<file path="src/rtl/mcoi_reset_sequencer.sv">
// Ordered power-on reset sequencer: releases NSTAGES active-high resets one at a time,
// each gated by its own lock condition, with request filtering and lock-loss recovery.
module mcoi_reset_sequencer #(
    parameter int NSTAGES     = 4,
    parameter int POR_CYCLES  = 2097151,
    parameter int STAGE_DELAY = 1024,
    parameter int FILTER_LEN  = 8
) (
    input  logic                               clk_ik,
    input  logic                               rst_irn,
    input  logic                               req_reset_i,
    input  logic [NSTAGES-1:0]                 lock_i,
    output logic [NSTAGES-1:0]                 reset_o,
    output logic                               all_released_o,
    output logic [$clog2(NSTAGES+1)-1:0]       stage_o,
    output logic                               lock_lost_o
);

    localparam int CNT_MAX = (POR_CYCLES > STAGE_DELAY) ? POR_CYCLES : STAGE_DELAY;
    localparam int CW      = $clog2(CNT_MAX + 1);
    localparam int SW      = $clog2(NSTAGES + 1);
    localparam int FW      = $clog2(FILTER_LEN + 1);

    localparam logic [CW-1:0] POR_LAST  = CW'(POR_CYCLES - 1);
    localparam logic [CW-1:0] DLY_LAST  = CW'(STAGE_DELAY - 1);
    localparam logic [FW-1:0] FILT_LAST = FW'(FILTER_LEN - 1);
    localparam logic [FW-1:0] FILT_FULL = FW'(FILTER_LEN);
    localparam logic [SW-1:0] LAST_STG  = SW'(NSTAGES - 1);
    localparam logic [SW-1:0] RUN_STG   = SW'(NSTAGES);

    typedef enum logic [2:0] {
        S_POR,
        S_HOLD,
        S_WAIT,
        S_DELAY,
        S_RUN
    } state_t;

    logic               req_meta, req_sync;
    logic [NSTAGES-1:0] lock_meta, lock_sync;
    logic [FW-1:0]      filt_cnt;
    logic               fire;

    state_t             state_q, state_d;
    logic [SW-1:0]      stage_q, stage_d;
    logic [CW-1:0]      cnt_q, cnt_d;
    logic [NSTAGES-1:0] reset_q, reset_d;
    logic               all_rel_q;
    logic               lost_q, lost_d;

    logic               lock_cur;
    logic               loss;
    logic [SW-1:0]      loss_idx;

    always_ff @(posedge clk_ik or negedge rst_irn) begin
        if (!rst_irn) begin
            req_meta  <= 1'b0;
            req_sync  <= 1'b0;
            lock_meta <= '0;
            lock_sync <= '0;
        end else begin
            req_meta  <= req_reset_i;
            req_sync  <= req_meta;
            lock_meta <= lock_i;
            lock_sync <= lock_meta;
        end
    end

    // Saturating filter: fire is a registered pulse on reaching FILTER_LEN, so a held
    // request fires once and re-arms only after the synced request drops.
    always_ff @(posedge clk_ik or negedge rst_irn) begin
        if (!rst_irn) begin
            filt_cnt <= '0;
            fire     <= 1'b0;
        end else if (req_sync) begin
            if (filt_cnt != FILT_FULL) begin
                filt_cnt <= filt_cnt + 1'b1;
            end
            fire <= (filt_cnt == FILT_LAST);
        end else begin
            filt_cnt <= '0;
            fire     <= 1'b0;
        end
    end

    always_ff @(posedge clk_ik or negedge rst_irn) begin
        if (!rst_irn) begin
            state_q   <= S_POR;
            stage_q   <= '0;
            cnt_q     <= '0;
            reset_q   <= '1;
            all_rel_q <= 1'b0;
            lost_q    <= 1'b0;
        end else begin
            state_q   <= state_d;
            stage_q   <= stage_d;
            cnt_q     <= cnt_d;
            reset_q   <= reset_d;
            all_rel_q <= (state_d == S_RUN);
            lost_q    <= lost_d;
        end
    end

    always_comb begin
        state_d  = state_q;
        stage_d  = stage_q;
        cnt_d    = cnt_q;
        reset_d  = reset_q;
        lost_d   = 1'b0;
        lock_cur = 1'b0;
        loss     = 1'b0;
        loss_idx = '0;

        for (int k = 0; k < NSTAGES; k++) begin
            if (SW'(k) == stage_q) lock_cur = lock_sync[k];
        end
        // Descending scan so the lowest lost stage is the one that sticks.
        for (int j = NSTAGES - 1; j >= 0; j--) begin
            if ((SW'(j) < stage_q) && !lock_sync[j]) begin
                loss     = 1'b1;
                loss_idx = SW'(j);
            end
        end

        if (fire && (state_q != S_POR)) begin
            state_d = S_HOLD;
            stage_d = '0;
            cnt_d   = '0;
            reset_d = '1;
        end else if (loss) begin
            state_d = S_WAIT;
            stage_d = loss_idx;
            cnt_d   = '0;
            lost_d  = 1'b1;
            for (int k = 0; k < NSTAGES; k++) begin
                if (SW'(k) >= loss_idx) reset_d[k] = 1'b1;
            end
        end else begin
            case (state_q)
                S_POR: begin
                    if (cnt_q == POR_LAST) begin
                        state_d = S_WAIT;
                        cnt_d   = '0;
                    end else begin
                        cnt_d = cnt_q + 1'b1;
                    end
                end
                S_HOLD: begin
                    if (req_sync) begin
                        cnt_d = '0;
                    end else if (cnt_q == DLY_LAST) begin
                        state_d = S_WAIT;
                        stage_d = '0;
                        cnt_d   = '0;
                    end else begin
                        cnt_d = cnt_q + 1'b1;
                    end
                end
                S_WAIT: begin
                    if (lock_cur) begin
                        state_d = S_DELAY;
                        cnt_d   = '0;
                    end
                end
                S_DELAY: begin
                    if (!lock_cur) begin
                        state_d = S_WAIT;
                        cnt_d   = '0;
                    end else if (cnt_q == DLY_LAST) begin
                        cnt_d = '0;
                        for (int k = 0; k < NSTAGES; k++) begin
                            if (SW'(k) == stage_q) reset_d[k] = 1'b0;
                        end
                        if (stage_q == LAST_STG) begin
                            state_d = S_RUN;
                            stage_d = RUN_STG;
                        end else begin
                            state_d = S_WAIT;
                            stage_d = stage_q + 1'b1;
                        end
                    end else begin
                        cnt_d = cnt_q + 1'b1;
                    end
                end
                S_RUN: begin
                    state_d = S_RUN;
                end
                default: begin
                    state_d = S_POR;
                    stage_d = '0;
                    cnt_d   = '0;
                    reset_d = '1;
                end
            endcase
        end
    end

    assign reset_o        = reset_q;
    assign all_released_o = all_rel_q;
    assign stage_o        = stage_q;
    assign lock_lost_o    = lost_q;

endmodule
</file>
<file path="config.mk">
export PLATFORM = asap7
export DESIGN_NAME = mcoi_reset_sequencer
export DESIGN_NICKNAME = d
export VERILOG_FILES = /design/src/rtl/mcoi_reset_sequencer.sv
export SDC_FILE = /design/constraint.sdc
export NUM_CORES = 1
export LEC_CHECK = 0
export BUFFER_PORTS_ARGS = -buffer_cell BUFx2_ASAP7_75t_R
export CELL_PAD_IN_SITES_DETAIL_PLACEMENT = 2
export CELL_PAD_IN_SITES_GLOBAL_PLACEMENT = 2
export CORE_MARGIN = 1.2
export CORE_UTILIZATION = 46
export CORNER = WC
export CTS_BUF_LIST = BUFx4_ASAP7_75t_R
export DETAILED_ROUTE_END_ITERATION = 16
export GPL_TIMING_DRIVEN = 0
export PLACE_DENSITY = 0.95
export SETUP_SLACK_MARGIN = 5.0
export SLEW_MARGIN = 20
export SYNTH_ARGS = -nofsm -noshare
export SYNTH_HDL_FRONTEND = slang
export SYNTH_SLANG_ARGS = --single-unit
export TNS_END_PERCENT = 5
</file>
<file path="constraint.sdc">
# times in ps, capacitances in fF
create_clock -name clk_ik -period 1211 [get_ports clk_ik]
set_input_delay 242.2 -clock clk_ik [delete_from_list [all_inputs] [get_ports clk_ik]]
set_output_delay 242.2 -clock clk_ik [all_outputs]
set_load 2 [all_outputs]
</file>
# Word-level counts from Yosys, hierarchy flattened

Cells that the tools add are included.

Equal/unequal tests: 30
Muxes and demuxes: 56
Shift-type cells: 0
Reductions and logical operators: 20
Div/mod/pow operators: 0
Bitwise operators: 0
Order comparisons: 8
Add/subtract/negate cells: 3
$mul: 0

Operators with widths:

| cell                  | count |
|---|---|
| $mux 21               | 7 |
| $pmux 21 s5           | 1 |
| $mux 3                | 19 |
| $ne 4x4->1 const B    | 10 |
| $reduce_and 5->1      | 5 |
| $mux 4                | 6 |
| $add 21x1->21 const B | 1 |
| $eq 21x10->1 const B  | 1 |
| $eq 21x21->1 const B  | 1 |
| $mux 1                | 19 |
| $ne 3x1->1 const B    | 6 |
| $pmux 3 s5            | 1 |
| $eq 3x2->1 const B    | 3 |
| $pmux 3 s3            | 1 |
| $pmux 4 s2            | 1 |
| $eq 2x3->1 const A    | 2 |
| $eq 3x3->1 const B    | 2 |
| $ge 1x3->1 const A    | 2 |
| $ge 2x3->1 const A    | 2 |
| $logic_not 3->1       | 2 |
| $lt 1x3->1 const A    | 2 |
| $lt 2x3->1 const A    | 2 |
| $logic_and 1x1->1     | 5 |
| $add 4x1->4 const B   | 1 |
| other kinds (12)      | 15 |

Bits in registers: 48
Memory bits (writable): 0
Input port bits: 7
Memory bits (read-only): 0
Latch bits: 0
Logic and storage cells: 132
Memories kept: 0
Output and inout bits: 9

# Depth between registers and ports, before layout

Gate-level depths: netlist of the first run.

Depth after elaboration: 10
Gate-level depth with buffers: 9
Gate-level depth less buffers: 7

# Worst setup path before layout of the first run

Ideal clock, no wire load.

Path kind: register to register
From: reg stage_q[2], in the netlist stage_o[2]
To: reg cnt_q[11]
Cell stages (with the launch flop): 9
Setup time: 33.9 ps
Path buffers: 1
Data required time: 1177.1 ps
Setup slack: 688.2 ps
Arrival: 488.9 ps
Period minus slack after synthesis: 522.8 ps
Cell sequence: DFFASRHQNx1 INVx3 OA21x2 OR4x1 OR4x1 OAI21x1 BUFx3 AND3x1 AO21x2

Word-level cells in the longest chain between the ends: 9
Elaborated cells between the ends (all ways): 27
Classes of those cells: order compare (4); eq/ne (5); mux (12); reduce/logical (6)

RTL lines:

| item                   | RTL line | RTL |
|---|---|---|
| from (decl)            | 45       | `logic [SW-1:0] stage_q, stage_d;` |
| from (signal assigned) | 96       | `stage_q <= stage_d;` |
| $logic_not 3->1        | 115      | `if (SW'(k) == stage_q) lock_cur = lock_sync[k];` |
| $mux 1 (4 in a row)    | 115      |  |
| $mux 21                | 166      | `if (!lock_cur) begin` |
| $pmux 21 s5            | 139      | `case (state_q)` |
| $mux 21                | 130      | `end else if (loss) begin` |
| $mux 21                | 125      | `if (fire && (state_q != S_POR)) begin` |
| to (signal assigned)   | 97       | `cnt_q <= cnt_d;` |
| to (decl)              | 46       | `logic [CW-1:0] cnt_q, cnt_d;` |

Several ways; a longest one is shown, not always the timed one.
A chain may end at the register's enable or synchronous reset.

# Worst setup path after layout of the first run

Same ends and word-level chain as after synthesis.

==> results of run 1 <==
-- state kept, by name (all words and copies together) (netlist names), 2 cells and up --
register	cells
lock_sync	4
cnt_q	21
stage_o	3
reset_o	4
filt_cnt	4
lock_meta	4
state_q	2
-- final timing paths --
kind,slack (ps),startpoint,to,depth (start not counted)
max in group asynchronous,972,rst_irn,lock_meta[2]$_DFF_PN0_,3
worst max-delay path,630,stage_o[2]$_DFFE_PN0P_,cnt_q[11]$_DFFE_PN0P_,8
min in group asynchronous,133,rst_irn,reset_o[2]$_DFFE_PN1P_,1
worst min-delay path,67,req_meta$_DFF_PN0_,req_sync$_DFF_PN0_,1
worst max register to register,630,stage_o[2]$_DFFE_PN0P_,cnt_q[11]$_DFFE_PN0P_,8
worst min register to register,67,req_meta$_DFF_PN0_,req_sync$_DFF_PN0_,1
-- placed cells by master, fill, tap and decap left out, types with 2 or more instances in the layout --
master | netlist | routed
OR3x1 | 13 | 13
BUFx4 | 0 | 5
AOI21x1 | 5 | 5
AO32x1 | 3 | 3
AO21x2 | 11 | 11
BUFx3 | 3 | 4
AND5x1 | 6 | 6
OR4x1 | 10 | 10
NOR2x1 | 7 | 7
BUFx2 | 5 | 19
AND4x1 | 9 | 9
NAND2x1 | 10 | 10
AND2x2 | 15 | 15
INVx1 | 48 | 48
DFFASRHQNx1 | 47 | 47
OA211x2 | 5 | 5
AO221x1 | 3 | 3
INVx4 | 1 | 2
TIEHIx1 | 1 | 47
AO21x1 | 20 | 20
OAI21x1 | 13 | 13
OA21x2 | 8 | 8
NOR2x2 | 3 | 3
BUFx6f | 4 | 4
OR2x2 | 7 | 7
XOR2x2 | 2 | 2
OR5x1 | 4 | 4
OAI22x1 | 3 | 3
AO22x1 | 4 | 4
AND3x1 | 21 | 21
INVx2 | 0 | 2
-- cells by family after synthesis --
kind of cell,after synthesis,share of synthesized area [%]
AOI/OAI and AO/OA,79,21.3
xor gates and xnor gates,3,1.16
adders and majority gates,1,0.317
buffers and inverters,62,8.38
DFF,47,43.0
other,1,0.106
and+or+nand+nor,109,25.7
-- power groups by stage --
stage                     Combinational [mW]  Clock, mW  Sequential (mW)
after floorplan                      0.00224          0           0.0243
after global placement               0.00329          0           0.0244
after detailed placement             0.00392          0           0.0244
after CTS                            0.00394     0.0187           0.0237
after global routing                 0.00426     0.0197           0.0237
final                                0.00401     0.0185           0.0237
-- through the flow --
stage | setup slack, ps | cell area, um^2 | total power, mW | hold WS [ps] | util (%)
after floorplan | 688 | 43.4 | 0.0265 | 67.2 | -
after global placement | 642 | 46.5 | 0.0276 | 67.4 | 53.9
after detailed placement | 637 | 47.1 | 0.0283 | 68.9 | 54.6
after CTS | 630 | 47.8 | 0.0463 | 68.4 | 55.4
after global routing | 615 | 47.8 | 0.0477 | 71.2 | 55.4
final | 630 | 47.8 | 0.0462 | 66.8 | 55.4
-- synth_stat cells (4+ instances only) --
| cell type | count | area [um^2] |
|---|---|---|
| AND5x1 | 6 | 0.700 |
| OA21x2 | 8 | 0.816 |
| OR2x2 | 7 | 0.612 |
| AO22x1 | 4 | 0.525 |
| OA211x2 | 5 | 0.583 |
| BUFx2 | 5 | 0.365 |
| OR4x1 | 10 | 1.02 |
| NOR2x1 | 7 | 0.612 |
| AND2x2 | 15 | 1.31 |
| DFFASRHQNx1 | 47 | 17.8 |
| AND4x1 | 9 | 0.919 |
| AO21x2 | 11 | 1.12 |
| AOI21x1 | 5 | 0.583 |
| OAI21x1 | 13 | 1.52 |
| NAND2x1 | 10 | 0.875 |
| INVx1 | 48 | 2.10 |
| BUFx6f | 4 | 0.583 |
| AND3x1 | 21 | 1.84 |
| AO21x1 | 20 | 1.75 |
| OR5x1 | 4 | 0.467 |
| OR3x1 | 13 | 1.14 |
-- final cells by class --
| class | instances | area (um^2) |
|---|---|---|
| inverters | 50 | 2.26 |
| plain buffers | 12 | 1.21 |
| well taps | 68 | 1.98 |
| repair buffers | 17 | 1.69 |
| clock inverters | 3 | 0.204 |
| tie cells | 47 | 2.06 |
| flip-flops and latches | 47 | 17.8 |
| fillers | 607 | 38.4 |
| multi-input cells | 192 | 20.1 |
| clock buffers | 5 | 0.510 |
-- layer usage --
metal  up-vias  routed length, um  share of wire (%)
M7           -                  0                  0
M6           0                  0                  0
M5           0                 25                2.6
M4          25                 52                5.5
M3         124                515                 54
M2        1752                351                 37
M1        1149                  -                  -
==> flow_metrics.tcl, run 1 <==
set metrics [dict create \
    cap_violations 0 \
    m3_usage_pct 19.2 \
    grt-busiest-layer "M3" \
    p_clk_share_pct 40.1 \
    timing.fmax_ghz 1.72 \
    fin_skew_ps 6.30 \
    synth_warnings 1 \
    clockRootBuffer "BUFx4" \
    antenna_cells 0 \
    grt_pass1_vias 3097 \
    ctsLongestPathBuffers 2 \
    h-tree-depth 2 \
    clk_latency_ps 85 \
    fin_crit_sh_pct 48.0 \
    io_pins 16 \
    ys_types 40 \
    io_buffers 15 \
    critPathBufInv 2 \
    place_hpwl_um 741 \
    grtUsageTotal_pct 8.50 \
    async_reset_ff_share_pct 100 \
    vdd_drop_max_mv 0.388 \
    status "completed" \
    die_y_um 11.9 \
    clock_sinks 47 \
    p_sw_uw 14.9 \
    drc 0 \
    avgSynthCellArea_um2 0.137 \
    synth_seq_area_share_pct 43.0 \
    dr.pass1.iters 4 \
    slew_headroom_pct 61.6 \
    cpMaxStageDelayCell "DFFASRHQNx1" \
    finalHoldViolations 0 \
    slowest_delay_ps 141 \
    synth-main-ff-cell "DFFASRHQNx1" \
    clk_pin_slew_ps 40 \
    dp_cells 433 \
    grt_max_degree 25 \
    start_util_pct 48.0 \
    critPathLaunchType "register" \
    cp_cell_sequence "INVx3, OA21x2, OR4x1, OR4x1, OAI21x1, BUFx3, AND3x1, AO21x2" \
    cts_setup_buffers 0 \
    grt_pass1_wl_mm 1.53 \
    avgViaCountPerCell 6.92 \
    fin_cells 441 \
    p_sw_share_pct 32.3 \
    cts_tree "built" \
    rows 34 \
    use_m2_pct 18.4 \
    intPower_uw 30.7 \
    crit_type "register to register" \
    power_leakage_nw 594 \
    syn_to_final_growth_pct 15.5 \
    p_per_area_nw_per_um2 967 \
    dieWidth_um 11.9 \
    cts_buffers 5 \
    setup_tns_ps 0 \
    min_path_type "register to register" \
    cp_max_fo 10 \
    drt_iter0_drc 71 \
    num_vias 3050 \
    syn_inst 302 \
    cp.required_ps 1270 \
    crit_top_cell "OR4x1" \
    setup_viol 0 \
    core_um2 86.3 \
    ant_nets 0 \
    routedWlPerCell_um 2.14 \
    synth_seq_cells 47 \
    grt_setup_unrepaired "no" \
    grt_use_m4_pct 1.44 \
    gp_congestion 0.584 \
    syn_area_um2 41.4 \
    tightest_slew_ps 123 \
    cp_top_family "simple AND/OR/NAND/NOR gates" \
    end_kind "register" \
    cts.repair.resized 0 \
    p_comb_share_pct 8.7 \
    layout.nets 379 \
    wirelength_um 945 \
    dieArea_um2 141 \
    arrival_ps 639 \
    drive_gt1_share_pct 26.0 \
    overflow 0 \
    p_seq_share_pct 51.2 \
    fin_crit_ps 581 \
    finalMaxSlewViolations 0 \
    holdBufCountCts 0 \
]
Note: power is estimated with default switching activity, not from simulation.
==> inputs of run 2 (changes only) <==
--- a/config.mk
+++ b/config.mk
@@ -9,7 +9,7 @@
 export CELL_PAD_IN_SITES_DETAIL_PLACEMENT = 2
 export CELL_PAD_IN_SITES_GLOBAL_PLACEMENT = 2
 export CORE_MARGIN = 1.2
-export CORE_UTILIZATION = 46
+export CORE_UTILIZATION = 43
 export CORNER = WC
 export CTS_BUF_LIST = BUFx4_ASAP7_75t_R
 export DETAILED_ROUTE_END_ITERATION = 16
==> constraint.sdc (replaced) <==
# times in ps, capacitances in fF
create_clock -name clk_ik -period 580 [get_ports clk_ik]
set_input_delay 116 -clock clk_ik [delete_from_list [all_inputs] [get_ports clk_ik]]
set_output_delay 116 -clock clk_ik [all_outputs]
set_load 2 [all_outputs]
==> run 2 against run 1 <==
  * Wire length down 4.0%
  * Via count rose by 1.7%
  * Die area grew 5.5%
  * Cell count is 1.8% higher
  * Largest power group unchanged
==> flow_metrics.tcl, run 2 (same netlist as run 1, synthesis figures left out) <==
set metrics [dict create \
    route.m4.wl_um 52 \
    largest_reg_flops 21 \
    io_pins 16 \
    finalMaxSlewViolations 0 \
    grt_setup_unrepaired "yes" \
    setup_tns_ps 0 \
    io_buffers 15 \
    p_seq_share_pct 48.8 \
    p_clk_share_pct 43.9 \
    largest-register "cnt_q" \
    clk_latency_ps 88 \
    grtUsageTotal_pct 7.53 \
    min_path_type "input port to asynchronous set/reset pin" \
    status "completed" \
    critPathLaunchType "register" \
    p_comb_share_pct 7.3 \
    cap_violations 0 \
    overflow 0 \
    wl_m2_um 359 \
    p_sw_uw 34.6 \
    dr.pass1.iters 4 \
    core_um2 91.9 \
    power_leakage_nw 607 \
    grt_pass1_wl_mm 1.47 \
    mostFrequentLayoutCells "48 x INVx1, 47 x DFFASRHQNx1, 47 x TIEHIx1" \
    timing.fmax_ghz 1.77 \
    clk_pin_slew_ps 50 \
    grt_max_degree 21 \
    fill_cells 652 \
    cp_max_fo 10 \
    cts_tree "built" \
    dieArea_um2 149 \
    setup_viol 0 \
    clockRootBuffer "BUFx4" \
    layout.nets 385 \
    cp.required_ps 640 \
    intPower_uw 65.7 \
    fin_cells 449 \
    num_vias 3101 \
    wirelength_um 907 \
    fin_crit_sh_pct 97.2 \
    p_per_area_nw_per_um2 2080 \
    vdd_drop_max_mv 0.818 \
    h-tree-depth 2 \
    fin_skew_ps 8.31 \
    drt_iter0_drc 66 \
    tightest_slew_ps 99.4 \
    grt_pass1_vias 2989 \
    clock_sinks 47 \
    ctsLongestPathBuffers 2 \
    start_util_pct 45.1 \
    avgViaCountPerCell 6.91 \
    holdBufCountCts 0 \
    slew_headroom_pct 68.9 \
    syn_to_final_growth_pct 17.3 \
    rows 35 \
    drive_gt1_share_pct 27.2 \
    routedWlPerCell_um 2.02 \
    place_hpwl_um 673 \
    wl_m3_um 482 \
    die_y_um 12.2 \
    arrival_ps 623 \
    finalHoldViolations 0 \
    end_kind "register" \
    crit_type "register to register" \
    dp_cells 435 \
    cts_buffers 5 \
    fin_crit_ps 564 \
    drc 0 \
    dieWidth_um 12.2 \
    gp_congestion 0.574 \
    p_sw_share_pct 34.3 \
    layout_commonest_cell "INVx1" \
    ant_nets 0 \
    antenna_cells 0 \
]
[run 2: power groups by stage]
stage	Combinational, mW	Sequential, mW	Clock (mW)
final	0.00738	0.0492	0.0442
after global placement	0.00634	0.0508	0
after floorplan	0.00419	0.0506	0
after global routing	0.00793	0.0493	0.0471
after CTS	0.00731	0.0493	0.0446
after detailed placement	0.00730	0.0508	0
[run 2: critical path: stages, from the launching register on]
cell         delay [ps]
DFFASRHQNx1          96
BUFx6f               38
NOR2x2               26
AND2x2               38
OR4x1                77
OR4x1                72
OAI21x1              54
BUFx3                61
AO21x1               37
AO21x2               32
[run 2: final timing paths]
path,depth (start not counted),to,start,slack (ps)
worst min-delay path,1,cnt_q[5]$_DFFE_PN0P_,rst_irn,20
worst max register to register,9,cnt_q[7]$_DFFE_PN0P_,stage_o[1]$_DFFE_PN0P_,16
min in group clk_ik,1,req_meta$_DFF_PN0_,req_reset_i,23
worst max-delay path,9,cnt_q[7]$_DFFE_PN0P_,stage_o[1]$_DFFE_PN0P_,16
max in group asynchronous,2,reset_o[0]$_DFFE_PN1P_,rst_irn,468
worst min register to register,1,lock_sync[0]$_DFF_PN0_,lock_meta[0]$_DFF_PN0_,67
[run 2: repair_timing]
action,in CTS,in global routing
gates resized for setup,0,0
pin swaps,0,0
setup endpoints to repair,12,12
setup buffers,3,3
[run 2: metal layers]
metal / track usage (%) / up-vias / share of wire, %
M2: 16.9 / 1812 / 40
M3: 16.4 / 114 / 53
M4: 1.65 / 14 / 5.7
M5: 1.32 / 0 / 1.3
M7: 0 / - / 0
M1: - / 1161 / -
M6: 0 / 0 / 0
[run 2: per-stage QoR]
step                      hold slack (ps)  total power, mW  cell area, um^2  util, %  worst slack, ps
final                                20.1            0.101             48.6     52.9             16.4
after global routing                 15.5            0.104             48.6     52.9            0.899
after CTS                            19.0            0.101             48.4     52.7             17.6
after detailed placement             68.9           0.0581             47.1     51.3             5.59
after global placement               67.3           0.0571             46.6     50.7             12.9
after floorplan                      67.2           0.0548             43.4        -             57.1
[run 2: area by class of cell]
class,count,area (um^2),share of cell area (%)
multi-input cells,192,20.1,41.4
flip-flops and latches,47,17.8,36.7
inverters,50,2.26,4.65
repair buffers,23,2.06,4.23
tie cells,47,2.06,4.23
well taps,70,2.04,4.20
plain buffers,12,1.21,2.49
clock inverters,3,0.539,1.11
clock buffers,5,0.510,1.05
==> inputs of run 3 (changes only) <==
--- a/config.mk
+++ b/config.mk
@@ -14,7 +14,7 @@
 export CTS_BUF_LIST = BUFx4_ASAP7_75t_R
 export DETAILED_ROUTE_END_ITERATION = 16
 export GPL_TIMING_DRIVEN = 0
-export PLACE_DENSITY = 0.95
+export PLACE_DENSITY_LB_ADDON = 0.1
 export SETUP_SLACK_MARGIN = 5.0
 export SLEW_MARGIN = 20
 export SYNTH_ARGS = -nofsm -noshare
==> run 3 against run 2 <==
  * Clock power fell by 9.7%
  * Register-to-register slack hardly changed
  * Combinational power rose by 2%
  * Hold slack gained 3.3 ps
  * First-iteration DRC count fell by 3.0%
  * Clock-buffer cell count stayed put
  * Sequential power barely moved
  * Via count rose by 0.48%
  * Wire length rose by 0.99%
  * Flip-flop and latch count is the same
  * Worst setup slack better by 0.86 ps
  * Utilization decreased by 0.064 points
  * Largest cell class unchanged
==> flow_metrics.tcl, run 3 (same netlist as run 1, synthesis figures left out) <==
set metrics [dict create \
    drc 0 \
    end_kind "register" \
    p_sw_uw 31.6 \
    status "completed" \
    route.m4.wl_um 58 \
    layout.nets 388 \
    dr.pass1.iters 4 \
    p_clk_share_pct 41.3 \
    vdd_drop_max_mv 0.714 \
    overflow 0 \
    num_vias 3116 \
    postPlaceCellArea_um2 47.1 \
    fin_crit_ps 563 \
    mostFrequentLayoutCells "48 x INVx1, 47 x DFFASRHQNx1, 47 x TIEHIx1" \
    critPathLaunchType "register" \
    drt_iter0_drc 64 \
    routedWlPerCell_um 2.03 \
    dieWidth_um 12.2 \
    wirelength_um 916 \
    p_seq_share_pct 51.0 \
    slew_headroom_pct 68.1 \
    rows 35 \
    wl_m2_um 379 \
    cts_buffers 5 \
    ctsLongestPathBuffers 2 \
    clk_pin_slew_ps 44 \
    io_buffers 15 \
    min_path_type "input port to asynchronous set/reset pin" \
    layout_commonest_cell "INVx1" \
    io_pins 16 \
    tightest_slew_ps 102 \
    p_sw_share_pct 32.7 \
    finalInstanceArea_um2 48.5 \
    fill_cells 641 \
    grt_pass1_vias 3032 \
    finalMaxSlewViolations 0 \
    avgViaCountPerCell 6.89 \
    intPower_uw 64.4 \
    arrival_ps 620 \
    finalHoldViolations 0 \
    cp_max_fo 10 \
    crit_type "register to register" \
    clockRootBuffer "BUFx4" \
    whs_ps 23.4 \
    grtUsageTotal_pct 7.46 \
    ant_nets 0 \
    cap_violations 0 \
    fin_skew_ps 7.20 \
    antenna_cells 0 \
    setup_viol 0 \
    largest_reg_flops 21 \
    grt_setup_unrepaired "yes" \
    clk_latency_ps 85 \
    syn_to_final_growth_pct 17.1 \
    cts_tree "built" \
    cts.repair.resized 0 \
    grt_pass1_wl_mm 1.47 \
    fin_crit_sh_pct 97.0 \
    wl_m3_um 465 \
    largest-register "cnt_q" \
    h-tree-depth 2 \
    dp_cells 435 \
    p_per_area_nw_per_um2 1990 \
    fin_cells 452 \
    start_util_pct 45.1 \
    gp_congestion 0.575 \
    power_leakage_nw 611 \
    die_y_um 12.2 \
    p_comb_share_pct 7.8 \
    drive_gt1_share_pct 27.7 \
    core_um2 91.9 \
    setup_tns_ps 0 \
    place_hpwl_um 683 \
    clock_sinks 47 \
    dieArea_um2 149 \
    cp.required_ps 637 \
    timing.fmax_ghz 1.78 \
    grt_max_degree 21 \
]
## run 3: per-stage QoR
stage	power, mW	util, %	setup slack (ps)
2_1_floorplan	0.0548	-	57.1
5_1_grt	0.100	52.8	0.0582
4_1_cts	0.0974	52.3	11.5
6_report	0.0966	52.8	17.2
3_5_place_dp	0.0582	51.3	2.81
3_3_place_gp	0.0572	50.7	9.84
## run 3: final cells by class
type / count / area (um^2) / area share [%]
inverters: 50 / 2.26 / 4.66
plain buffers: 12 / 1.21 / 2.49
clock buffers: 5 / 0.510 / 1.05
flip-flops and latches: 47 / 17.8 / 36.7
clock inverters: 3 / 0.233 / 0.481
tie cells: 47 / 2.06 / 4.24
well taps: 70 / 2.04 / 4.21
repair buffers: 26 / 2.30 / 4.75
multi-input cells: 192 / 20.1 / 41.4
## run 3: final timing paths
kind / start / endpoint / slack [ps] / cells past startpoint
worst max-delay path: stage_o[1]$_DFFE_PN0P_ / cnt_q[4]$_DFFE_PN0P_ / 17 / 9
min in group clk_ik: lock_i[2] / lock_meta[2]$_DFF_PN0_ / 25 / 1
worst min-delay path: rst_irn / cnt_q[4]$_DFFE_PN0P_ / 23 / 1
worst max register to register: stage_o[1]$_DFFE_PN0P_ / cnt_q[4]$_DFFE_PN0P_ / 17 / 9
max in group asynchronous: rst_irn / reset_o[2]$_DFFE_PN1P_ / 463 / 2
worst min register to register: req_meta$_DFF_PN0_ / req_sync$_DFF_PN0_ / 64 / 1
## run 3: per-layer routing
layer  up-vias  share of wire [%]  track usage [%]
M2        1819                 41             17.7
M6           0                  0                0
M7           -                  0                0
M1        1167                  -                -
M3         117                 51             15.7
M4          13                6.3             1.36
M5           0                1.3             1.37
## run 3: repair_timing
item                                    CTS  global route
hold buffers                              0             0
setup buffers                             3             6
endpoints found under the setup margin   12            13
## run 3: worst max-delay path, cell delays in order (launching register included)
cell and delay [ps]:
DFFASRHQNx1 94, BUFx6f 38, NOR2x2 25, AND2x2 37, OR4x1 77, OR4x1 72, OAI21x1 56, BUFx3 62
AO21x1 37, AO21x2 32
## run 3: power by group through the flow
stage | Sequential (mW) | Clock [mW] | Combinational [mW]
after floorplan | 0.0506 | 0 | 0.00419
after global placement | 0.0508 | 0 | 0.00639
after detailed placement | 0.0508 | 0 | 0.00741
after CTS | 0.0493 | 0.0407 | 0.00741
after global routing | 0.0493 | 0.0429 | 0.00806
final | 0.0492 | 0.0399 | 0.00751
